Note: the PDK is modified. The flow below ran on ASAP7 with modified .lib files, in which the cells' delays, pin capacitances and power were randomly rescaled. The results are therefore not those of the original ASAP7. The other PDK files (.lef, .gds, wire RC) are unchanged.

--- src/rtl/sync_memory_pkg.sv ---
// Shared definitions for the synchronous word memory.
//   MEM_DATA_WIDTH / MEM_ADDR_WIDTH : default word and address widths
//   mem_state_e                     : controller states (clear sweep, idle)
package sync_memory_pkg;

   localparam int MEM_DATA_WIDTH = 8;
   localparam int MEM_ADDR_WIDTH = 3;

   typedef enum logic {
      ST_CLEAR = 1'b0,
      ST_IDLE  = 1'b1
   } mem_state_e;

endpackage

--- src/rtl/sync_memory_if.sv ---
// Request/response bundle for sync_memory.
//   select, rw, address, data_in : requester -> memory
//   ready, data_out, valid       : memory -> requester
// master = requester side, slave = memory side.
interface sync_memory_if
   import sync_memory_pkg::*;
#(
   parameter int DATA_WIDTH = MEM_DATA_WIDTH,
   parameter int ADDR_WIDTH = MEM_ADDR_WIDTH
);

   logic                  select;
   logic                  rw;
   logic [ADDR_WIDTH-1:0] address;
   logic [DATA_WIDTH-1:0] data_in;
   logic                  ready;
   logic [DATA_WIDTH-1:0] data_out;
   logic                  valid;

   modport master (
      output select, rw, address, data_in,
      input  ready, data_out, valid
   );

   modport slave (
      input  select, rw, address, data_in,
      output ready, data_out, valid
   );

endinterface

--- src/rtl/sync_memory_decoder.sv ---
// Binary-to-one-hot word enable decoder, purely combinational.
//   addr    : binary word address
//   word_en : one bit per word, exactly one set
module sync_memory_decoder
   import sync_memory_pkg::*;
#(
   parameter int ADDR_WIDTH = MEM_ADDR_WIDTH
) (
   input  logic [ADDR_WIDTH-1:0]    addr,
   output logic [2**ADDR_WIDTH-1:0] word_en
);

   always_comb begin
      word_en       = '0;
      word_en[addr] = 1'b1;
   end

endmodule

--- src/rtl/sync_memory.sv ---
// Synchronous single-port word memory, DEPTH = 2**ADDR_WIDTH words.
// After every reset a clear sweep zeroes the array before requests are taken.
//   clk   : clock, all state updates on rising edge
//   rst_n : synchronous active-low reset
//   bus   : slave side of sync_memory_if (select/rw/address/data_in in,
//           ready/data_out/valid out; read data one cycle after acceptance)
//
// state    | meaning
// ---------+--------------------------------------------------------------
// ST_CLEAR | zeroing word clr_cnt each cycle, requests ignored, ready=0
// ST_IDLE  | ready=1, serving one request per cycle until next reset
module sync_memory
   import sync_memory_pkg::*;
#(
   parameter int DATA_WIDTH = MEM_DATA_WIDTH,
   parameter int ADDR_WIDTH = MEM_ADDR_WIDTH
) (
   input  logic          clk,
   input  logic          rst_n,
   sync_memory_if.slave  bus
);

   localparam int DEPTH = 2**ADDR_WIDTH;
   localparam logic [ADDR_WIDTH:0] CLR_LAST = (ADDR_WIDTH+1)'(DEPTH-1);

   mem_state_e            state, state_next;
   logic [ADDR_WIDTH:0]   clr_cnt, clr_cnt_next;
   logic                  ready_q, ready_next;
   logic                  valid_q;
   logic [DATA_WIDTH-1:0] data_q;

   logic                  wr_en;
   logic                  rd_accept;
   logic [ADDR_WIDTH-1:0] dec_addr;
   logic [DATA_WIDTH-1:0] wr_data;
   logic [DEPTH-1:0]      dec_onehot;

   logic [DATA_WIDTH-1:0] mem [DEPTH];

   always_ff @(posedge clk) begin
      if (!rst_n) begin
         state   <= ST_CLEAR;
         clr_cnt <= '0;
         ready_q <= 1'b0;
         valid_q <= 1'b0;
         data_q  <= '0;
      end else begin
         state   <= state_next;
         clr_cnt <= clr_cnt_next;
         ready_q <= ready_next;
         valid_q <= rd_accept;
         if (rd_accept) data_q <= mem[bus.address];
      end
   end

   // The decoder is shared: it points at clr_cnt during the sweep and at
   // the requested address afterwards.
   always_comb begin
      state_next   = state;
      clr_cnt_next = clr_cnt;
      ready_next   = ready_q;
      wr_en        = 1'b0;
      rd_accept    = 1'b0;
      dec_addr     = bus.address;
      wr_data      = bus.data_in;
      unique case (state)
         ST_CLEAR: begin
            wr_en        = 1'b1;
            dec_addr     = clr_cnt[ADDR_WIDTH-1:0];
            wr_data      = '0;
            clr_cnt_next = clr_cnt + 1'b1;
            if (clr_cnt == CLR_LAST) begin
               state_next = ST_IDLE;
               ready_next = 1'b1;
            end
         end
         ST_IDLE: begin
            wr_en     = bus.select && ready_q && bus.rw;
            rd_accept = bus.select && ready_q && !bus.rw;
         end
         default: ;
      endcase
   end

   sync_memory_decoder #(.ADDR_WIDTH(ADDR_WIDTH)) u_dec (
      .addr    (dec_addr),
      .word_en (dec_onehot)
   );

   // Array is left untouched while reset is held.
   always_ff @(posedge clk) begin
      if (rst_n && wr_en) begin
         for (int i = 0; i < DEPTH; i++) begin
            if (dec_onehot[i]) mem[i] <= wr_data;
         end
      end
   end

   assign bus.ready    = ready_q;
   assign bus.valid    = valid_q;
   assign bus.data_out = data_q;

endmodule
--- src/flat_wrapper.sv ---
// flat-port wrapper written by rule: the top's interface ports become plain ports
module sync_memory_flat import sync_memory_pkg::*;
#(
   parameter int DATA_WIDTH = MEM_DATA_WIDTH,
   parameter int ADDR_WIDTH = MEM_ADDR_WIDTH
)
  (clk, rst_n, bus_select, bus_rw, bus_address, bus_data_in, bus_ready, bus_data_out, bus_valid);
  sync_memory_if #(.DATA_WIDTH(DATA_WIDTH), .ADDR_WIDTH(ADDR_WIDTH)) bus_i ();
  input  logic clk;
  input  logic rst_n;
  input wire logic [$bits(bus_i.select)-1:0] bus_select;
  input wire logic [$bits(bus_i.rw)-1:0] bus_rw;
  input wire logic [$bits(bus_i.address)-1:0] bus_address;
  input wire logic [$bits(bus_i.data_in)-1:0] bus_data_in;
  output wire logic [$bits(bus_i.ready)-1:0] bus_ready;
  output wire logic [$bits(bus_i.data_out)-1:0] bus_data_out;
  output wire logic [$bits(bus_i.valid)-1:0] bus_valid;
  assign bus_i.select = bus_select;
  assign bus_i.rw = bus_rw;
  assign bus_i.address = bus_address;
  assign bus_i.data_in = bus_data_in;
  assign bus_ready = bus_i.ready;
  assign bus_data_out = bus_i.data_out;
  assign bus_valid = bus_i.valid;
  sync_memory #(.DATA_WIDTH(DATA_WIDTH), .ADDR_WIDTH(ADDR_WIDTH)) u_core (.clk(clk), .rst_n(rst_n), .bus(bus_i));
endmodule
--- config.mk ---
export PLATFORM = asap7
export DESIGN_NAME = sync_memory_flat
export DESIGN_NICKNAME = d
export VERILOG_FILES = /design/src/rtl/sync_memory_pkg.sv /design/src/rtl/sync_memory_if.sv /design/src/rtl/sync_memory_decoder.sv /design/src/rtl/sync_memory.sv /design/src/flat_wrapper.sv
export SDC_FILE = /design/constraint.sdc
export NUM_CORES = 1
export LEC_CHECK = 0
export BC_NLDM_LIB_FILES = /design/modified/asap7sc7p5t_AO_RVT_FF_nldm_211120.lib /design/modified/asap7sc7p5t_INVBUF_RVT_FF_nldm_220122.lib /design/modified/asap7sc7p5t_OA_RVT_FF_nldm_211120.lib /design/modified/asap7sc7p5t_SIMPLE_RVT_FF_nldm_211120.lib /design/modified/asap7sc7p5t_SEQ_RVT_FF_nldm_220123.lib
export BUFFER_PORTS_ARGS = -buffer_cell BUFx2_ASAP7_75t_R
export CORE_MARGIN = 1.2
export CORE_UTILIZATION = 35
export CORNER = BC
export CTS_BUF_LIST = BUFx8_ASAP7_75t_R
export DETAILED_ROUTE_END_ITERATION = 10
export SLEW_MARGIN = 20
export SYNTH_ARGS = -nofsm -noshare
export SYNTH_HDL_FRONTEND = slang
export SYNTH_SLANG_ARGS = --single-unit
export TNS_END_PERCENT = 30
--- constraint.sdc ---
# times in ps, capacitances in fF
create_clock -name clk -period 215 [get_ports clk]
set_input_delay 0 -clock clk [delete_from_list [all_inputs] [get_ports clk]]
set_output_delay 0 -clock clk [all_outputs]
set_load 3 [all_outputs]
--- asap7_excerpts/config.mk ---
# Excerpt of asap7/config.mk
# The design's config.mk overrides what is set with ?=.
export DONT_USE_CELLS          = *x1p*_ASAP7* *xp*_ASAP7*
export DONT_USE_CELLS          += SDF* ICG*
export MIN_ROUTING_LAYER       ?= M2
export MIN_CLK_ROUTING_LAYER   ?= M4
export MAX_ROUTING_LAYER       ?= M7
--- asap7_excerpts/tech.lef ---
# Excerpt of asap7/lef/asap7_tech_1x_201209.lef
LAYER M2
  TYPE ROUTING ;
  DIRECTION HORIZONTAL ;
  WIDTH 0.018 ;
  PITCH 0.045 0.036 ;
END M2
LAYER M3
  TYPE ROUTING ;
  DIRECTION VERTICAL ;
  PITCH 0.036 ;
  WIDTH 0.018 ;
END M3
LAYER M4
  TYPE ROUTING ;
  DIRECTION HORIZONTAL ;
  PITCH 0.048 ;
  WIDTH 0.024 ;
END M4
LAYER M5
  TYPE ROUTING ;
  DIRECTION VERTICAL ;
  PITCH 0.048 ;
  WIDTH 0.024 ;
END M5
LAYER M6
  TYPE ROUTING ;
  DIRECTION HORIZONTAL ;
  PITCH 0.064 ;
  WIDTH 0.032 ;
END M6
LAYER M7
  TYPE ROUTING ;
  DIRECTION VERTICAL ;
  PITCH 0.064 ;
  WIDTH 0.032 ;
  TYPE ROUTING ;
  DIRECTION VERTICAL ;
END M7
# Excerpt of asap7/lef/asap7sc7p5t_28_R_1x_220121a.lef
SITE asap7sc7p5t
  CLASS CORE ;
  SIZE 0.054 BY 0.270 ;
END asap7sc7p5t
--- asap7_excerpts/setRC.tcl ---
# Excerpt of asap7/setRC.tcl
# Resistance in kohm and capacitance in fF, per um of wire. Final timing uses extracted values instead.
set_layer_rc -layer M2 -resistance 4.62311E-02 -capacitance 1.84542E-01
set_layer_rc -layer M3 -resistance 3.63251E-02 -capacitance 1.53955E-01
set_layer_rc -layer M4 -resistance 2.03083E-02 -capacitance 1.89434E-01
set_layer_rc -layer M5 -resistance 1.93005E-02 -capacitance 1.71593E-01
set_layer_rc -layer M6 -resistance 1.18619E-02 -capacitance 1.76146E-01
set_layer_rc -layer M7 -resistance 1.25311E-02 -capacitance 1.47030E-01
set_wire_rc -signal -resistance 3.23151E-02 -capacitance 1.73323E-01
set_wire_rc -clock -resistance 5.13971E-02 -capacitance 1.44549E-01
--- asap7_excerpts/modified/cells.lib ---
/* modified .lib (not the original values) */
/* Excerpt of the modified library that the flow read. It holds, for a selection of cell families,
   the type with the most total area after synthesis of run 1. It also covers part of the worst
   setup path after layout of run 1. Some of that path's arcs have their delay table, with only the
   index points near the path's slews and loads. Where several tables fit an arc's edges, the
   slowest sets its delay; tables that set no delay on this path are left out. Further tables are
   examples, with their first few index points only. Units and nominal conditions, the same in each
   file, are given once. Everything else is left out. */
/* /design/modified/asap7sc7p5t_AO_RVT_FF_nldm_211120.lib (modified) */
library (asap7sc7p5t_AO_RVT_FF_nldm_211120) {
  delay_model : table_lookup;
  capacitive_load_unit (1,ff);
  leakage_power_unit : "1pW";
  time_unit : "1ps";
  voltage_unit : "1V";
  nom_voltage : 0.77;
  lu_table_template (delay_template_7x7_x1) {
    variable_1 : input_net_transition;
    variable_2 : total_output_net_capacitance;
  }
  cell (AO21x1_ASAP7_75t_R) {
    area : 0.08748;
    leakage_power () {
      value : 63.1516;
    }
    pin (Y) {
      direction : output;
      function : "(A1 * A2) + (B)";
      timing () {
        related_pin : "A1";
        timing_sense : positive_unate;
        timing_type : combinational;
        cell_rise (delay_template_7x7_x1) {
          index_1 ("5, 10, 20");
          index_2 ("0.72, 1.44");
          values ( \
            "12.3055, 14.5756", \
            "13.1817, 15.4555", \
            "14.6324, 16.9478" \
          );
        }
      }
    }
    pin (A1) {
      direction : input;
      capacitance : 0.669609;
      rise_capacitance : 0.669609;
      fall_capacitance : 0.660525;
    }
    pin (A2) {
      direction : input;
      capacitance : 0.684907;
      rise_capacitance : 0.684907;
      fall_capacitance : 0.684721;
    }
    pin (B) {
      direction : input;
      capacitance : 0.68522;
      rise_capacitance : 0.676963;
      fall_capacitance : 0.68522;
    }
  }
}
/* /design/modified/asap7sc7p5t_INVBUF_RVT_FF_nldm_220122.lib (modified) */
library (asap7sc7p5t_INVBUF_RVT_FF_nldm_211120) {
  lu_table_template (delay_template_7x7_x1) {
    variable_1 : input_net_transition;
    variable_2 : total_output_net_capacitance;
  }
  cell (BUFx6f_ASAP7_75t_R) {
    area : 0.1458;
    leakage_power () {
      value : 208.744;
    }
    pin (Y) {
      direction : output;
      function : "A";
      timing () {
        related_pin : "A";
        timing_sense : positive_unate;
        timing_type : combinational;
        cell_fall (delay_template_7x7_x1) {
          index_1 ("20, 40, 80");
          index_2 ("11.52, 23.04, 46.08");
          values ( \
            "23.4983, 28.9782, 39.4515", \
            "28.7314, 34.3294, 44.8393", \
            "36.1411, 41.935, 52.4835" \
          );
        }
      }
    }
    pin (A) {
      direction : input;
      capacitance : 1.61312;
      rise_capacitance : 1.61312;
      fall_capacitance : 1.60884;
    }
  }
  cell (INVx1_ASAP7_75t_R) {
    area : 0.04374;
    leakage_power () {
      value : 43.0534;
    }
    pin (Y) {
      direction : output;
      function : "!A";
      timing () {
        related_pin : "A";
        timing_sense : negative_unate;
        timing_type : combinational;
        cell_rise (delay_template_7x7_x1) {
          index_1 ("5, 10, 20");
          index_2 ("0.72, 1.44");
          values ( \
            "4.47881, 6.18182", \
            "5.75337, 7.632", \
            "7.55712, 10.0525" \
          );
        }
      }
    }
    pin (A) {
      direction : input;
      capacitance : 0.902505;
      rise_capacitance : 0.902455;
      fall_capacitance : 0.902505;
    }
  }
}
/* /design/modified/asap7sc7p5t_OA_RVT_FF_nldm_211120.lib (modified) */
library (asap7sc7p5t_OA_RVT_FF_nldm_211120) {
  lu_table_template (delay_template_7x7_x1) {
    variable_1 : input_net_transition;
    variable_2 : total_output_net_capacitance;
  }
  power_lut_template (power_template_7x7_x1) {
    variable_1 : input_transition_time;
    variable_2 : total_output_net_capacitance;
  }
  cell (OA211x2_ASAP7_75t_R) {
    area : 0.11664;
    leakage_power () {
      value : 83.5012;
    }
    pin (Y) {
      direction : output;
      function : "(A1 * B * C) + (A2 * B * C)";
      internal_power () {
        related_pin : "C";
        when : "(!A1 * A2 * B)";
        rise_power (power_template_7x7_x1) {
          index_1 ("5, 10");
          index_2 ("1.44, 2.88, 5.76");
          values ( \
            "0.220103, 0.225857, 0.234713", \
            "0.218061, 0.223621, 0.232553" \
          );
        }
      }
    }
    pin (A1) {
      direction : input;
      capacitance : 0.497873;
      rise_capacitance : 0.493708;
      fall_capacitance : 0.497873;
    }
    pin (A2) {
      direction : input;
      capacitance : 0.524785;
      rise_capacitance : 0.524462;
      fall_capacitance : 0.524785;
    }
    pin (B) {
      direction : input;
      capacitance : 0.402056;
      rise_capacitance : 0.402056;
      fall_capacitance : 0.395868;
    }
    pin (C) {
      direction : input;
      capacitance : 0.41148;
      rise_capacitance : 0.41148;
      fall_capacitance : 0.404011;
    }
  }
  cell (OA21x2_ASAP7_75t_R) {
    area : 0.10206;
    pin (Y) {
      direction : output;
      function : "(A1 * B) + (A2 * B)";
      timing () {
        related_pin : "B";
        timing_sense : positive_unate;
        timing_type : combinational;
        when : "(A1 * !A2)";
        cell_rise (delay_template_7x7_x1) {
          index_1 ("5, 10, 20, 40");
          index_2 ("1.44, 2.88");
          values ( \
            "24.1687, 27.9695", \
            "25.5367, 29.3351", \
            "28.2081, 32.0012", \
            "32.3524, 36.2444" \
          );
        }
      }
    }
    pin (A1) {
      direction : input;
      capacitance : 0.568888;
      rise_capacitance : 0.56131;
      fall_capacitance : 0.568888;
    }
    pin (A2) {
      direction : input;
      capacitance : 0.596611;
      rise_capacitance : 0.596611;
      fall_capacitance : 0.596547;
    }
    pin (B) {
      direction : input;
      capacitance : 0.585415;
      rise_capacitance : 0.585415;
      fall_capacitance : 0.578912;
    }
  }
}
/* /design/modified/asap7sc7p5t_SIMPLE_RVT_FF_nldm_211120.lib (modified) */
library (asap7sc7p5t_SIMPLE_RVT_FF_nldm_250407) {
  lu_table_template (delay_template_7x7) {
    variable_1 : input_net_transition;
    variable_2 : total_output_net_capacitance;
  }
  power_lut_template (power_template_7x7) {
    variable_1 : input_transition_time;
    variable_2 : total_output_net_capacitance;
  }
  cell (AND2x2_ASAP7_75t_R) {
    area : 0.08748;
    cell_leakage_power : 119.72;
    leakage_power () {
      value : 119.72;
    }
    pin (Y) {
      direction : output;
      function : "(A * B)";
      timing () {
        related_pin : "A";
        timing_sense : positive_unate;
        timing_type : combinational;
        cell_rise (delay_template_7x7) {
          index_1 ("5, 10");
          index_2 ("1.44, 2.88, 5.76");
          values ( \
            "20.6703, 24.2097, 30.3151", \
            "22.05, 25.586, 31.6834" \
          );
        }
      }
    }
    pin (A) {
      direction : input;
      capacitance : 0.605114;
      rise_capacitance : 0.605114;
      fall_capacitance : 0.593033;
    }
    pin (B) {
      direction : input;
      capacitance : 0.617402;
      rise_capacitance : 0.616469;
      fall_capacitance : 0.617402;
    }
  }
  cell (NAND2x1_ASAP7_75t_R) {
    area : 0.08748;
    cell_leakage_power : 94.1994;
    leakage_power () {
      value : 94.1994;
    }
    pin (Y) {
      direction : output;
      function : "(!A) + (!B)";
      timing () {
        related_pin : "B";
        timing_sense : negative_unate;
        timing_type : combinational;
        cell_rise (delay_template_7x7) {
          index_1 ("20, 40");
          index_2 ("0.72, 1.44, 2.88");
          values ( \
            "12.9596, 16.5636, 22.2716", \
            "17.1953, 21.9171, 29.4106" \
          );
        }
      }
      internal_power () {
        related_pin : "B";
        rise_power (power_template_7x7) {
          index_1 ("5, 10, 20");
          index_2 ("0.72, 1.44");
          values ( \
            "0.243452, 0.266172", \
            "0.222043, 0.241755", \
            "0.214474, 0.226266" \
          );
        }
      }
    }
    pin (A) {
      direction : input;
      capacitance : 1.39188;
      rise_capacitance : 1.39188;
      fall_capacitance : 1.34845;
    }
    pin (B) {
      direction : input;
      capacitance : 1.39391;
      rise_capacitance : 1.39183;
      fall_capacitance : 1.39391;
    }
  }
  cell (NAND2x2_ASAP7_75t_R) {
    area : 0.1458;
    pin (Y) {
      direction : output;
      function : "(!A) + (!B)";
      timing () {
        related_pin : "A";
        timing_sense : negative_unate;
        timing_type : combinational;
        cell_fall (delay_template_7x7) {
          index_1 ("5, 10, 20, 40");
          index_2 ("1.44, 2.88, 5.76");
          values ( \
            "7.27966, 9.23257, 13.0436", \
            "8.34892, 10.5228, 14.3967", \
            "9.74598, 12.2559, 16.6674", \
            "11.4097, 14.6089, 19.9091" \
          );
        }
      }
    }
    pin (A) {
      direction : input;
      capacitance : 2.70783;
      rise_capacitance : 2.70783;
      fall_capacitance : 2.62669;
    }
    pin (B) {
      direction : input;
      capacitance : 2.86607;
      rise_capacitance : 2.86116;
      fall_capacitance : 2.86607;
    }
  }
  cell (NOR2x1_ASAP7_75t_R) {
    area : 0.08748;
    cell_leakage_power : 35.3221;
    leakage_power () {
      value : 35.3221;
    }
    pin (Y) {
      direction : output;
      function : "(!A * !B)";
      timing () {
        related_pin : "A";
        timing_sense : negative_unate;
        timing_type : combinational;
        cell_rise (delay_template_7x7) {
          index_1 ("5, 10");
          index_2 ("0.72, 1.44");
          values ( \
            "10.7085, 13.6899", \
            "12.632, 15.7086" \
          );
        }
      }
    }
    pin (A) {
      direction : input;
      capacitance : 1.12212;
      rise_capacitance : 1.08433;
      fall_capacitance : 1.12212;
    }
    pin (B) {
      direction : input;
      capacitance : 1.13732;
      rise_capacitance : 1.13732;
      fall_capacitance : 1.1353;
    }
  }
  cell (OR3x1_ASAP7_75t_R) {
    area : 0.08748;
    cell_leakage_power : 88.0961;
    leakage_power () {
      value : 88.0961;
    }
    pin (Y) {
      direction : output;
      function : "(A) + (B) + (C)";
    }
    pin (A) {
      direction : input;
      capacitance : 0.830193;
      rise_capacitance : 0.830193;
      fall_capacitance : 0.828633;
    }
    pin (B) {
      direction : input;
      capacitance : 0.778747;
      rise_capacitance : 0.763854;
      fall_capacitance : 0.778747;
    }
    pin (C) {
      direction : input;
      capacitance : 0.82076;
      rise_capacitance : 0.804117;
      fall_capacitance : 0.82076;
    }
  }
  cell (OR4x1_ASAP7_75t_R) {
    area : 0.10206;
    pin (Y) {
      direction : output;
      function : "(A) + (B) + (C) + (D)";
      timing () {
        related_pin : "A";
        timing_sense : positive_unate;
        timing_type : combinational;
        cell_fall (delay_template_7x7) {
          index_1 ("20, 40");
          index_2 ("0.72, 1.44, 2.88");
          values ( \
            "26.472, 29.4513, 34.333", \
            "31.5444, 34.6289, 39.5983" \
          );
        }
      }
    }
    pin (A) {
      direction : input;
      capacitance : 0.834301;
      rise_capacitance : 0.834301;
      fall_capacitance : 0.832333;
    }
    pin (B) {
      direction : input;
      capacitance : 0.779329;
      rise_capacitance : 0.764723;
      fall_capacitance : 0.779329;
    }
    pin (C) {
      direction : input;
      capacitance : 0.777664;
      rise_capacitance : 0.761576;
      fall_capacitance : 0.777664;
    }
    pin (D) {
      direction : input;
      capacitance : 0.800663;
      rise_capacitance : 0.783171;
      fall_capacitance : 0.800663;
    }
  }
  cell (XNOR2x2_ASAP7_75t_R) {
    area : 0.16038;
    cell_leakage_power : 183.694;
    leakage_power () {
      value : 183.694;
    }
    pin (Y) {
      direction : output;
      function : "(A * B) + (!A * !B)";
      timing () {
        related_pin : "A";
        timing_sense : non_unate;
        timing_type : combinational;
        cell_rise (delay_template_7x7) {
          index_1 ("5, 10, 20");
          index_2 ("1.44, 2.88");
          values ( \
            "32.7618, 36.3443", \
            "34.5873, 38.1783", \
            "37.7824, 41.3688" \
          );
        }
      }
    }
    pin (A) {
      direction : input;
      capacitance : 1.27704;
      rise_capacitance : 1.26948;
      fall_capacitance : 1.27704;
    }
    pin (B) {
      direction : input;
      capacitance : 1.19692;
      rise_capacitance : 1.19692;
      fall_capacitance : 1.0835;
    }
  }
}
/* /design/modified/asap7sc7p5t_SEQ_RVT_FF_nldm_220123.lib (modified) */
library (asap7sc7p5t_SEQ_RVT_FF_nldm_220123) {
  lu_table_template (delay_template_7x7) {
    variable_1 : input_net_transition;
    variable_2 : total_output_net_capacitance;
  }
  power_lut_template (passive_power_template_7x1) {
    variable_1 : input_transition_time;
  }
  cell (DFFHQNx1_ASAP7_75t_R) {
    area : 0.2916;
    leakage_power () {
      value : 215.498;
    }
    pin (QN) {
      direction : output;
      function : "IQN";
    }
    pin (CLK) {
      direction : input;
      capacitance : 0.459369;
      rise_capacitance : 0.455355;
      fall_capacitance : 0.459369;
      internal_power () {
        when : "(!D * !QN)";
        fall_power (passive_power_template_7x1) {
          index_1 ("5, 10, 20");
          values ( \
            "0.554753, 0.550275, 0.54629" \
          );
        }
      }
    }
    pin (D) {
      direction : input;
      capacitance : 0.546788;
      rise_capacitance : 0.546788;
      fall_capacitance : 0.544945;
    }
    ff (IQN,IQNN) {
      clocked_on : "CLK";
      next_state : "!D";
    }
  }
  cell (DFFHQNx2_ASAP7_75t_R) {
    area : 0.30618;
    pin (QN) {
      direction : output;
      function : "IQN";
      timing () {
        related_pin : "CLK";
        timing_sense : non_unate;
        timing_type : rising_edge;
        cell_rise (delay_template_7x7) {
          index_1 ("5, 10, 20");
          index_2 ("2.88, 5.76");
          values ( \
            "55.3303, 63.1921", \
            "57.3329, 65.2234", \
            "60.6446, 68.5034" \
          );
        }
      }
    }
    pin (CLK) {
      direction : input;
      capacitance : 0.459324;
      rise_capacitance : 0.455325;
      fall_capacitance : 0.459324;
    }
    pin (D) {
      direction : input;
      capacitance : 0.546967;
      rise_capacitance : 0.546967;
      fall_capacitance : 0.5451;
    }
    ff (IQN,IQNN) {
      clocked_on : "CLK";
      next_state : "!D";
    }
  }
}
The following results are with the modified .lib, not the original.
; Cells and area after synthesis of run 1, for the excerpt's cell types
[synth_cells_by_type]
columns = lib_cell, n, area_um2
row1 = DFFHQNx1, 79, 23.036
row2 = NAND2x1, 61, 5.336
row3 = OA211x2, 34, 3.966
row4 = OA21x2, 33, 3.368
row5 = NOR2x1, 36, 3.149
row6 = AO21x1, 35, 3.062
row7 = INVx1, 48, 2.100
row8 = AND2x2, 18, 1.575
row9 = BUFx6f, 9, 1.312
row10 = OR3x1, 12, 1.050
row11 = OR4x1, 10, 1.021
row12 = XNOR2x2, 1, 0.160
row13 = NAND2x2, 1, 0.146
row14 = types not in the excerpt (15), 40, 4.753
row15 = all cells, 417, 54.033

; Worst setup path after layout of run 1, arc by arc
; Loads are pin plus wire capacitance. Wire resistance can move a delay away from a plain table lookup.
[layout_launch]
kind = flip-flop to flip-flop
launch_clk_at_ps = 47.8
[layout_arcs]
columns = lib_cell, pins, edges, wire_delay_in_ps, input_transition_ps, fanout, output_load_fF, arc_delay_ps
row1 = DFFHQNx2, CLK to QN, rise to rise, 0.0, 13.4, 4, 4.98, 64.1
row2 = BUFx6f, A to Y, rise to rise, 0.2, 35.0, 5, 6.69, 22.6
row3 = NAND2x2, A to Y, rise to fall, 0.5, 12.5, 1, 0.55, 7.3
row4 = OA31x2, B1 to Y, fall to fall, 0.0, 11.5, 5, 4.67, 39.9
row5 = OR4x1, A to Y, fall to fall, 0.6, 28.0, 2, 2.57, 35.3
row6 = BUFx6f, A to Y, fall to fall, 0.2, 20.7, 10, 13.96, 23.7
row7 = NAND2x1, B to Y, fall to rise, 2.7, 20.7, 1, 0.71, 13.1
row8 = OA21x2, B to Y, rise to rise, 0.1, 19.0, 1, 0.85, 26.4
[layout_capture]
t_arrival_ps = 284.5
required_time_ps = 252.4
slack_ps = -32.1

The following results are with the modified .lib, not the original.
==> results list, run 1 <==
- Clock root buffer master: BUFx8_ASAP7_75t_R
- Synth Register Bits: 79
* H-Tree Depth: 3
* GRT Resource Usage Total: 6.260%
* Wire length per cell after detailed routing: 1.931 um
- Post-route DRC: 0
- The die is 14.83 um tall.
- Data arrival time of the worst path: 284 ps
- Synthesized net count: 432
- Crit path time final: 247.1 ps
- The worst setup path is launched from a flip-flop.
* # port buffers: 24
- Count of unique library cells instantiated by Yosys: 28
* Crit-path most repeated cell: BUFx6f_ASAP7_75t_R
- Clk buf depth: 2
- Max Fclk: 4.047 GHz
* Latest clock arrival within the worst-skew pair: 48 ps
- Sequential cell area: 23.05 um^2
- Via total after detailed routing: 3727
- Worst hold path class: input pin to flip-flop
* Number of nets in the layout: 483
* Post-route ant nets: 0
- The multi-input combinational cells in the finished layout cover a total of 26.23 um^2.
- The slowest stage of the critical path belongs to the cell DFFHQNx2_ASAP7_75t_R.
- Clock transition at the registers of the reported paths: 13 ps
- Max-slew violation count: 0
* Post-detailed-routing wire length: 1.087 mm
- Setup violations remaining at the end of the flow were counted as 64.
* TritonCTS Sinks: 79
- Worst Max-Slew Pin Slew: 76.45 ps
* Layout-stage area growth over the synthesis result: 14.92%
- After the first detailed-routing iteration, the DRC count stood at 118.
* CTS tree: built
- Wire length of the first global-routing pass: 1.762 mm
* CTS buffer count: 9
- In this run the tightest slew margin relative to its limit is 76.11%.
* Pre-CTS setup slack: -36.23 ps
* Number of synthesis warnings: 1
- Post-synthesis instance total: 417
* Crit-path max FO: 10
* Static Leakage: 44.56 nW
- Hold violation count in the final report: 0
- The number of global-route vias before repair came to 3446.
- In the finished design, the share of the clock period the worst path needs comes to 114.9%.
- During I/O placement, the number of pins put on the boundary was 25.
- The region available for standard cell placement spans 150.2 um^2.
* CP Class: flip-flop to flip-flop
- For this run, the slowest stage of the critical path takes 64 ps.
- Cells with a size suffix above 1 make up 37.42% of the layout.
- After routing, the total negative slack on setup checks comes to -1414 ps.
- Result of the run: complete, but fails checks
- Across the VDD grid, the largest voltage drop is 4.720 mV.
* Full die area: 219.8 um^2
- Once layout is complete, the utilization of the core stands at 41.33%.
- Worst Path Required: 252 ps
- Grt total ovfl: 0
- The number of antenna diodes in the final layout is 0.
- Iteration count of the initial detailed-routing pass: 4
* Post-synthesis sequential area ratio: 42.63%
* Number of rows in the core area: 45
- Vias per cell: 6.620
- The HPWL after detailed placement is 742.7 um.
* Pin count of the biggest net entering global routing: 25
* Effective utilization at floorplan: 35.96%
- Bufs and invs on worst path: 2
- The filler cells instantiated in the layout total 713.
- Setup repair after global routing could not meet its margin everywhere.
* Clock skew: 2.317 ps
- Power per cell area: 21570 nW/um^2
- Failing checks: negative setup slack
- The mapped netlist covers 54.03 um^2.
- Final Wtd Congestion: 0.5247
- In this run the horizontal extent of the chip is 14.83 um.
- Power consumption: 1.340 mW
- Mean post-synth cell area: 0.1296 um^2
- Across the run, the number of max-cap violations was 0.
- Element type at the critical path end: flip-flop
* Critical path, cell by cell: BUFx6f > NAND2x2 > OA31x2 > OR4x1 > BUFx6f > NAND2x1 > OA21x2
- Once routing completed, OpenROAD measured the worst setup slack at -32.12 ps.
* Family of cells with the greatest summed delay on the critical path: compound AO/OA/AOI/OAI gates
cell usage in the layout (no fill, tap or decap):
cell type,count
AND2x2_ASAP7_75t_R,17
AND2x4_ASAP7_75t_R,1
AND3x1_ASAP7_75t_R,4
AND4x1_ASAP7_75t_R,3
AO211x2_ASAP7_75t_R,1
AO21x1_ASAP7_75t_R,35
AO221x2_ASAP7_75t_R,2
AO22x1_ASAP7_75t_R,7
AO32x1_ASAP7_75t_R,3
AOI22x1_ASAP7_75t_R,1
BUFx2_ASAP7_75t_R,34
BUFx3_ASAP7_75t_R,20
BUFx6f_ASAP7_75t_R,10
BUFx8_ASAP7_75t_R,12
DFFHQNx1_ASAP7_75t_R,78
DFFHQNx2_ASAP7_75t_R,1
INVx1_ASAP7_75t_R,49
INVx2_ASAP7_75t_R,2
INVx3_ASAP7_75t_R,2
NAND2x1_ASAP7_75t_R,59
NAND2x2_ASAP7_75t_R,3
NOR2x1_ASAP7_75t_R,34
NOR2x2_ASAP7_75t_R,3
OA211x2_ASAP7_75t_R,34
OA21x2_ASAP7_75t_R,33
OA31x2_ASAP7_75t_R,1
OAI21x1_ASAP7_75t_R,1
OR3x1_ASAP7_75t_R,12
OR4x1_ASAP7_75t_R,10
XNOR2x2_ASAP7_75t_R,1
sequential cells by signal, indices dropped and copies added, names as in the netlist:
register	count
u_core.bus.data_out	8
u_core.bus.valid	1
u_core.state	1
u_core.bus.ready	1
u_core.clr_cnt	4
u_core.mem	64
cell usage after synthesis, drive strengths merged:
cell type   n  area, um^2
OR4        10       1.021
OA211      34       3.966
AO221       1      0.1604
XNOR2       1      0.1604
OAI21       1      0.1166
NAND2      62       5.482
BUF        25       3.062
NOR2       37       3.295
OR3        12       1.050
AND3        4      0.3499
AND2       18       1.575
AND4        3      0.3062
AO21       35       3.062
AO211       1      0.2333
AO32        3      0.3499
OA31        1      0.2187
AOI22       1      0.1458
OA21       33       3.368
INV        49       2.158
DFFHQN     79       23.04
AO22        7      0.9185
report_power, final:
group / internal (mW) / switching [mW]
combinational: 0.162 / 0.151
sequential: 0.591 / 0.114
clock: 0.124 / 0.197
total: 0.877 / 0.463
stage by stage:
step	std cells	hold slack (ps)	area, um^2
6_report	563	6.371	62.10
5_1_grt	563	6.159	62.10
4_1_cts	562	3.842	61.99
3_5_place_dp	534	43.72	58.67
3_3_place_gp	534	43.18	58.67
2_1_floorplan	417	21.18	54.56
worst register-to-register path, stage delays in order, from the launching register on:
cell                  delay [ps]
DFFHQNx2_ASAP7_75t_R          64
BUFx6f_ASAP7_75t_R            23
NAND2x2_ASAP7_75t_R            8
OA31x2_ASAP7_75t_R            40
OR4x1_ASAP7_75t_R             36
BUFx6f_ASAP7_75t_R            24
NAND2x1_ASAP7_75t_R           16
OA21x2_ASAP7_75t_R            26
logic make-up after synthesis:
kind of cell / Yosys count / synth area share, %
xor+xnor: 1 / 0.2968
compound gates: 117 / 23.21
simple gates: 146 / 24.20
flops: 79 / 42.63
buf+inv: 74 / 9.660
per-layer routing:
metal  track usage (%)  vias up  wire [um]
M1                   -     1497          -
M2               15.09     2037        488
M3               11.73      177        500
M4               2.247       16         80
M5               1.390        0         17
M6                   0        0          0
M7                   0        -          0
final timing paths:
kind	from	endpoint	slack, ps	cells past startpoint
setup / recovery	u_core.state	u_core.mem[0][4]	-32	7
setup reg to reg	u_core.state	u_core.mem[0][4]	-32	7
hold / removal	rst_n	u_core.bus.data_out[6]	6	4
hold reg to reg	u_core.bus.data_out[0]	u_core.bus.data_out[0]	53	2
what timing repair did:
action,4_1_cts,5_1_grt
pin swaps,3,1
resized for setup,1,1
cloned,1,0
endpoints found under the hold margin,39,0
hold buffers,10,0
endpoints found under the setup margin,64,65
setup buffers,1,1
cell type report:
class | count | share of cell area, %
multi-input combinational | 265 | 42.24
sequential | 79 | 37.12
timing repair buffer | 64 | 9.157
tap | 90 | 4.226
inverter | 49 | 3.475
clock buffer | 12 | 3.381
clock inverter | 4 | 0.3992
No activity file was read; power rests on OpenSTA's default activity.
==> run 2: changes to the inputs <==
--- a/config.mk
+++ b/config.mk
@@ -6,7 +6,7 @@
 export NUM_CORES = 1
 export LEC_CHECK = 0
 export BC_NLDM_LIB_FILES = /design/modified/asap7sc7p5t_AO_RVT_FF_nldm_211120.lib /design/modified/asap7sc7p5t_INVBUF_RVT_FF_nldm_220122.lib /design/modified/asap7sc7p5t_OA_RVT_FF_nldm_211120.lib /design/modified/asap7sc7p5t_SIMPLE_RVT_FF_nldm_211120.lib /design/modified/asap7sc7p5t_SEQ_RVT_FF_nldm_220123.lib
-export BUFFER_PORTS_ARGS = -buffer_cell BUFx2_ASAP7_75t_R
+export BUFFER_PORTS_ARGS = -buffer_cell BUFx4_ASAP7_75t_R
 export CORE_MARGIN = 1.2
 export CORE_UTILIZATION = 35
 export CORNER = BC
The following results are with the modified .lib, not the original.
==> run 2 against run 1 <==
Against the previous run: the flow still finishes with violations (negative setup slack); sequential cell count stayed put; register-to-register slack better by 8 ps; clock power is 11% lower; critical endpoint is now u_core.mem[3][1]; largest cell class unchanged; sequential share of layout area is 0.49 points lower; setup slack better by 8.2 ps; sequential power hardly changed; hold slack worse by 1.9 ps; non-clock buffer count is 1 higher; cell count stayed put; global-route usage is 0.18 points lower; die area stayed put.
==> results list, run 2 (synthesis results as in run 1) <==
- The routability-driven placement congestion ratio is 0.5352 (+2.0%).
- Clock root buffer master: BUFx8_ASAP7_75t_R
- Worst reg2reg startpoint: u_core.state
* Clock transition at the registers of the reported paths: 13 ps (about the same)
- The global-route track usage on M2 is 14.33% (-0.76 points).
- The worst setup path is launched from a flip-flop.
* Total area of multi-input combinational cells: 26.59 um^2 (+1.4%)
* Largest register by flop count: u_core.mem
- Routing layer with the top usage in global route: M2
* M3 Usage GRT: 11.55% (-0.18 points)
- Fraction of layout cells with a size suffix above 1: 37.63% (+0.21 points)
* H-Tree Depth: 3 (unchanged)
* Worst hold path class: input pin to flip-flop
* Latest clock arrival within the worst-skew pair: 49 ps (about the same)
- Grt total ovfl: 0 (unchanged)
- Post-route DRC: 0 (unchanged)
* Min setup slack post-route: -23.92 ps (+8.206 ps)
- The total clock buffers created by CTS came to 9 (unchanged).
* Iteration-0 DRC Markers: 77 (-35%)
- GRT Resource Usage Total: 6.083% (-0.18 points)
* Number of nets in the layout: 484 (+0.21%)
- Die X: 14.83 um (unchanged)
- TritonCTS built the clock tree.
- The shortest clock period the worst path allows after layout is 238.9 ps (-8.207 ps).
- The switching power of the nets is 451.5 uW (-2.4%).
- Full die area: 219.8 um^2 (unchanged)
- The die outline height was 14.83 um (unchanged).
* Layout-stage area growth over the synthesis result: 16.38%
* Worst Max-Slew Pin Slew: 76.27 ps (-0.1767 ps)
- Final setup violation count: 65 (+1.6%)
- Setup repair after global routing missed its margin: true
- The share of power burned in combinational logic was 24.1% (+0.7 points).
- Element type at the critical path end: flip-flop
- Vias in the first global route: 3407 (-1.1%)
* Flip-flop count of the largest register after layout: 64 (unchanged)
- Maximum resistive drop on vdd: 4.184 mV (-11%)
* Vias per cell: 6.586 (-0.51%)
* Worst Path Required: 254 ps (about the same)
* CP Class: flip-flop to flip-flop
* Post-route ant nets: 0 (unchanged)
- Post-detailed-routing wire length: 1.120 mm (+3.0%)
- The number of top-level design ports was 25 (unchanged).
- The switching share of power was 34.46% (-0.069 points).
- Wire length per cell after detailed routing: 1.989 um (+3.0%)
* Max-slew violation count: 0 (unchanged)
* Final worst path period share: 111.1% (-3.8 points)
- The arrival time of the worst setup path is 278 ps (-7 ps).
* Number of rows in the core area: 45 (unchanged)
- The first-pass GRT wire length was 1.700 mm (-3.5%).
* # port buffers: 24 (unchanged)
- The normalized max-slew margin came to 76.16% (about the same).
- The placeable core area was 150.2 um^2 (unchanged).
- Static Leakage: 45.82 nW (+2.8%)
- The global routing usage on M4 is 1.597% (-0.65 points).
- Clk buf depth: 2 (unchanged)
* Fill count: 747 (+4.8%)
- Pre-CTS setup slack: -26.44 ps (+9.790 ps)
* Int Power: 858.8 uW (-2.1%)
* Failing checks: negative setup slack
- Leaving out fill and tap cells, the most frequent cell in the layout is DFFHQNx1_ASAP7_75t_R.
- The iteration count of the initial detailed-routing pass was 4 (unchanged).
- Result of the run: complete, but fails checks
- The number of hold-slack violations in the final timing report came to 0 (unchanged).
- The maximum clock frequency was 4.186 GHz (+3.4%).
- The antenna diode count came to 0 (unchanged).
- The estimated wirelength of the detail-placed design came to 745.8 um (+0.42%).
- The top cell types in the final layout, fill and taps aside, are DFFHQNx1_ASAP7_75t_R (79), NAND2x1_ASAP7_75t_R (57), INVx1_ASAP7_75t_R (53), AO21x1_ASAP7_75t_R (35), OA211x2_ASAP7_75t_R (34).
* Max-cap violation count: 0 (unchanged)
- The maximum number of pins on one net before global-route repair was 19 (-24%).
* Hold Startpoint: bus_data_in[5]
* Clock power frac: 21.9% (-2.1 points)
- The via count is 3708 (-0.51%).
- Effective utilization at floorplan: 35.96% (unchanged)
- Total negative slack for setup checks: -951.3 ps (+462.8 ps)
- First element of the critical path: u_core.state
- Crit-path max FO: 7 (-3)
- Power per cell area: 20840 nW/um^2 (-3.4%)
- The clock sink count is 79 (unchanged).
- The sequential cell area is 23.04 um^2 (about the same).
* Clock skew: 2.628 ps (+0.3112 ps)
* Sequential cell fraction of total power: 54.0% (+1.4 points)
-- run 2: cell types whose count changed in the layout (fill, tap and decap cells not counted), sizes merged --
cell	delta
BUF	-1
INV	+1
-- run 2: worst max-delay path, cell delays in order, from the launching register on --
cell and delay [ps]:
DFFHQNx1_ASAP7_75t_R 50, BUFx3_ASAP7_75t_R 26, AND2x4_ASAP7_75t_R 24, AO32x1_ASAP7_75t_R 25, OA211x2_ASAP7_75t_R 50, BUFx6f_ASAP7_75t_R 24, NOR2x1_ASAP7_75t_R 14, AO21x1_ASAP7_75t_R 14
-- run 2: final timing paths --
check / depth (start not counted) / slack [ps] / end
hold / removal: 3 / 4 / u_core.mem[3][5]
setup / recovery: 7 / -24 / u_core.mem[3][1]
setup reg to reg: 7 / -24 / u_core.mem[3][1]
hold reg to reg: 2 / 53 / u_core.bus.data_out[0]
-- run 2: area by class of cell --
class,count,area share [%]
multi-input combinational,265,42.29
inverter,49,3.431
clock inverter,5,0.3478
clock buffer,10,2.782
tap,90,4.173
timing repair buffer,65,10.34
sequential,79,36.63
-- run 2: power by group through the flow --
stage	Clock, mW	Sequential [mW]	Combinational, mW
2_1_floorplan	0	0.711	0.277
3_3_place_gp	0	0.718	0.306
3_5_place_dp	0	0.718	0.309
4_1_cts	0.292	0.707	0.314
5_1_grt	0.308	0.715	0.334
6_report	0.287	0.707	0.316
-- run 2: stage by stage --
step | cells | area (um^2) | hold slack, ps | power (mW) | utilization, %
detailed placement | 541 | 59.87 | 44.30 | 1.028 | 39.84
global route | 563 | 62.88 | 3.439 | 1.357 | 41.85
floorplan | 417 | 54.56 | 21.18 | 0.9883 | -
global placement | 541 | 59.87 | 43.72 | 1.023 | 39.84
finish | 563 | 62.88 | 4.430 | 1.310 | 41.85
CTS | 560 | 62.53 | 2.786 | 1.313 | 41.62
-- run 2: layer usage --
layer,routed length (um),vias up
M6,0,0
M4,84,21
M3,516,160
M7,0,-
M1,-,1498
M2,495,2029
M5,24,0
-- run 2: what timing repair did --
| item | CTS | global route |
|---|---|---|
| endpoints found under the hold margin | 5 | 0 |
| pin swaps | 4 | 6 |
| hold buffers | 1 | 0 |
| gates cloned | 1 | 3 |
| setup buffers | 2 | 0 |
| setup endpoints to repair | 65 | 65 |
| gates resized for setup | 6 | 3 |
==> run 3: changes to the inputs <==
--- a/config.mk
+++ b/config.mk
@@ -15,5 +15,7 @@
 export SLEW_MARGIN = 20
 export SYNTH_ARGS = -nofsm -noshare
 export SYNTH_HDL_FRONTEND = slang
+export SYNTH_HIERARCHICAL = 1
+export SYNTH_MINIMUM_KEEP_SIZE = 0
 export SYNTH_SLANG_ARGS = --single-unit
 export TNS_END_PERCENT = 30
The following results are with the modified .lib, not the original.
==> run 3 against run 2 <==
Against the previous run: the flow still finishes with violations (negative setup slack); critical path depth is 1 higher; global-route usage is 0.21 points lower; register-to-register slack worse by 12 ps; area after synthesis is 1.4% higher; die area is 1.1% higher; core utilization is 0.39 points lower; cell count is 2.5% lower; hold slack worse by 2.9 ps; sequential cell count stayed put; combinational power is 18% lower; sequential share of layout area is 0.19 points higher; critical endpoint is now u_core/mem[5][5]; largest cell class unchanged; largest power group unchanged; highest routed layer unchanged.
==> results list, run 3 <==
- The via count was 3497 (-5.7%).
- Count of unique library cells instantiated by Yosys: 21 (-25%)
- The number of flip-flops under the largest register name came to 64 (unchanged).
* Async set-reset flop share out of synthesis: 0% (unchanged)
* Grt total ovfl: 0 (unchanged)
* Result of the run: complete, but fails checks
- Hold Startpoint: bus_data_in[7]
* Dominant synthesized flop cell: DFFHQNx1_ASAP7_75t_R
- Register-to-register setup slack: -36 ps (-12 ps)
* Final Wtd Congestion: 0.5375 (+0.43%)
* Mean post-synth cell area: 0.1307 um^2 (+0.89%)
- Static Leakage: 45.13 nW (-1.5%)
- Clock transition at the registers of the reported paths: 14 ps (about the same)
* Hold Path Stages: 3 (unchanged)
* Die height: 14.91 um (+0.57%)
* Wire length of the first global-routing pass: 1.650 mm (-2.9%)
- The cell sitting at the root of the clock tree is a BUFx8_ASAP7_75t_R.
- Power consumption: 1.254 mW (-4.3%)
* Setup repair after global routing missed its margin: true
- Largest register by flop count: u_core/mem
- Iteration-0 DRC Markers: 46 (-40%)
* Layout-stage area growth over the synthesis result: 14.21%
- Maximum resistive drop on vdd: 4.257 mV (+1.7%)
- The maximum number of pins on one net before global-route repair is 39 (+20).
- The biggest area contributor in the post-synthesis netlist is DFFHQNx1_ASAP7_75t_R.
* Hold Crit Endpoint: u_core/mem[2][7]
- Clk buf depth: 2 (unchanged)
* Most common library cell in the layout ignoring fill and taps: DFFHQNx1_ASAP7_75t_R
- The total M4 wirelength after detailed routing is 85 um (+1.2%).
- Antenna fix cells: 0 (unchanged)
- Main area contributors after synthesis: DFFHQNx1_ASAP7_75t_R (42%), NOR2x1_ASAP7_75t_R (11%), AO21x1_ASAP7_75t_R (8.5%)
- The via density per instance is 6.370 (-3.3%).
- Number of nets in the layout: 470 (-2.9%)
* Number of cells on the worst reg-to-reg path: 8 (+1)
- GRT Resource Usage Total: 5.873% (-0.21 points)
- Worst hold path class: input pin to flip-flop
- The transition time of the tightest slew-check pin was 73.87 ps (-2.401 ps).
- Area share of the leading cell type in the synthesized netlist: 42.05% (-0.58 points)
- The share of the cycle needed by the critical path after routing was 116.6% (+5.4 points).
- Number of synthesis warnings: 34 (+33)
- The critical path is of the flip-flop to flip-flop type.
- The placeable core area was 150.9 um^2 (+0.44%).
- The quantity of I/O buffers inserted on ports is 24 (unchanged).
- Crit-path max FO: 8 (+1)
* CTS buffer count: 9 (unchanged)
- TritonCTS Sinks: 79 (unchanged)
- The H-tree depth is 3 (unchanged).
- Post-synthesis sequential area ratio: 42.05% (-0.58 points)
- Full die area: 222.3 um^2 (+1.1%)
* Worst reg2reg startpoint: u_core/state
* Die X: 14.91 um (+0.57%)
- The worst clock skew was 2.370 ps (-0.2579 ps).
* Synthesized net count: 434 (+0.46%)
- The number of maximum-capacitance violations is 0 (unchanged).
* Final setup violation count: 66 (+1.5%)
- Number of top-level pins: 25 (unchanged)
- Post-CTS setup buffer count: 0 (-2)
- Ranked by instance count, the synthesized netlist is headed by DFFHQNx1_ASAP7_75t_R (79), NOR2x1_ASAP7_75t_R (68), AO21x1_ASAP7_75t_R (53).
- The count of state elements after synthesis is 79 (unchanged).
- In this run the critical register-to-register path is captured at u_core/mem[5][5].
- Wire length the detailed router placed on M2: 462 um (-6.7%)
- The iteration count of the initial detailed-routing pass came to 4 (unchanged).
* Max Fclk: 3.990 GHz (-4.7%)
- CTS tree: built
* Post-detailed-routing wire length: 1.042 mm (-7.0%)
* Power per cell area: 20040 nW/um^2 (-3.8%)
- Max-slew violation count: 0 (unchanged)
- Failing checks: negative setup slack
* Effective utilization at floorplan: 36.30% (+0.34 points)
- Rel. slew slack: 76.91% (+0.75 points)
* Data arrival time of the worst path: 294 ps (+17 ps)
- Post-synthesis instance total: 419 (+0.48%)
- The average wire length per cell after detail routing was 1.898 um (-4.6%).
- Placed wire-length estimate: 675.3 um (-9.5%)
- In the layout the commonest cells are DFFHQNx1_ASAP7_75t_R (79), AO21x1_ASAP7_75t_R (50), NOR2x1_ASAP7_75t_R (50), INVx1_ASAP7_75t_R (49).
- Hold violation count in the final report: 0 (unchanged)
- Fraction of layout cells with a size suffix above 1: 37.91% (+0.28 points)
* Worst Path Required: 259 ps (+5 ps)
- The clock latency at the later pin of the worst-skew pair was 48 ps (about the same).
* Element type at the critical path end: flip-flop
- Min setup slack post-route: -35.60 ps (-11.69 ps)
- The shortest clock period the worst path allows after layout is 250.6 ps (+11.69 ps).
- Detailed-routed wire length on M3: 483 um (-6.4%)
- Post-route ant nets: 0 (unchanged)
- STA classifies the critical path startpoint as a flip-flop.
* Number of rows in the core area: 45 (unchanged)
* Most used standard cell by instance count after synthesis: DFFHQNx1_ASAP7_75t_R
- The number of remaining DRC errors came to 0 (unchanged).
- The area of the mapped netlist was 54.78 um^2 (+1.4%).
- The setup slack at placement was -40.30 ps (-13.85 ps).
* Vias in the first global route: 3207 (-5.9%)
## run 3: critical path, stage by stage (launching register included)
cell and delay [ps]:
DFFHQNx1_ASAP7_75t_R 60, AND2x2_ASAP7_75t_R 31, AO21x2_ASAP7_75t_R 26, INVx2_ASAP7_75t_R 9
AND3x2_ASAP7_75t_R 29, AND3x4_ASAP7_75t_R 32, BUFx6f_ASAP7_75t_R 21, NOR2x2_ASAP7_75t_R 13
AO21x2_ASAP7_75t_R 20
## run 3: cells by family (layout without fill, tap and decap cells)
group,count (synthesis),after routing,synth area share (%)
compound gates,111,111,20.81
xor+xnor,3,3,0.8784
buf+inv,80,120,12.51
flops,79,79,42.05
simple gates,146,146,23.74
## run 3: metrics by stage
step | hold WS [ps] | setup TNS, ps | utilization [%] | std cells | cell area (um^2)
finish | 1.513 | -1926 | 41.46 | 549 | 62.56
global route | 1.119 | -2278 | 41.46 | 549 | 62.56
CTS | 0.9492 | -1856 | 41.27 | 549 | 62.27
detailed placement | 31.79 | -2205 | 38.34 | 526 | 57.85
global placement | 32.19 | -2084 | 38.34 | 526 | 57.85
floorplan | 18.94 | -2384 | - | 419 | 55.04
## run 3: worst max-delay path by stage
stage / slack [ps] / startpoint / cells past startpoint / endpoint
global placement: -37 / u_core/state / 8 / u_core/mem[3][6]
detailed placement: -40 / u_core/state / 8 / u_core/mem[3][6]
finish: -36 / u_core/state / 8 / u_core/mem[5][5]
CTS: -33 / u_core/state / 8 / u_core/mem[1][6]
global route: -40 / u_core/state / 8 / u_core/mem[1][6]
floorplan: -45 / u_core/state / 10 / u_core/mem[4][6]
## run 3: per-layer routing
| metal | track usage, % | share of wire (%) |
|---|---|---|
| M3 | 10.77 | 46 |
| M7 | 0 | 0 |
| M4 | 2.499 | 8.2 |
| M5 | 1.202 | 0.96 |
| M6 | 0 | 0 |
| M2 | 14.18 | 44 |
## run 3: final cells by class
cell class,count,area [um^2]
Sequential cell,79,23.04
Fill cell,720,88.34
Clock inverter,3,0.2187
Multi-Input combinational cell,260,26.68
Tap cell,90,2.624
Inverter,54,2.449
Clock buffer,12,2.100
Timing Repair Buffer,51,5.453
## run 3: report_power, final
| part | internal [mW] | switching, mW |
|---|---|---|
| logic | 0.125 | 0.135 |
| clock network | 0.124 | 0.197 |
| registers | 0.566 | 0.107 |
## run 3: timing repair
item | in CTS | in global routing
cloned | 6 | 0
hold endpoints to repair | 6 | 0
endpoints found under the setup margin | 66 | 66
gates resized for setup | 26 | 4
pin swaps | 6 | 1
hold buffers | 2 | 0
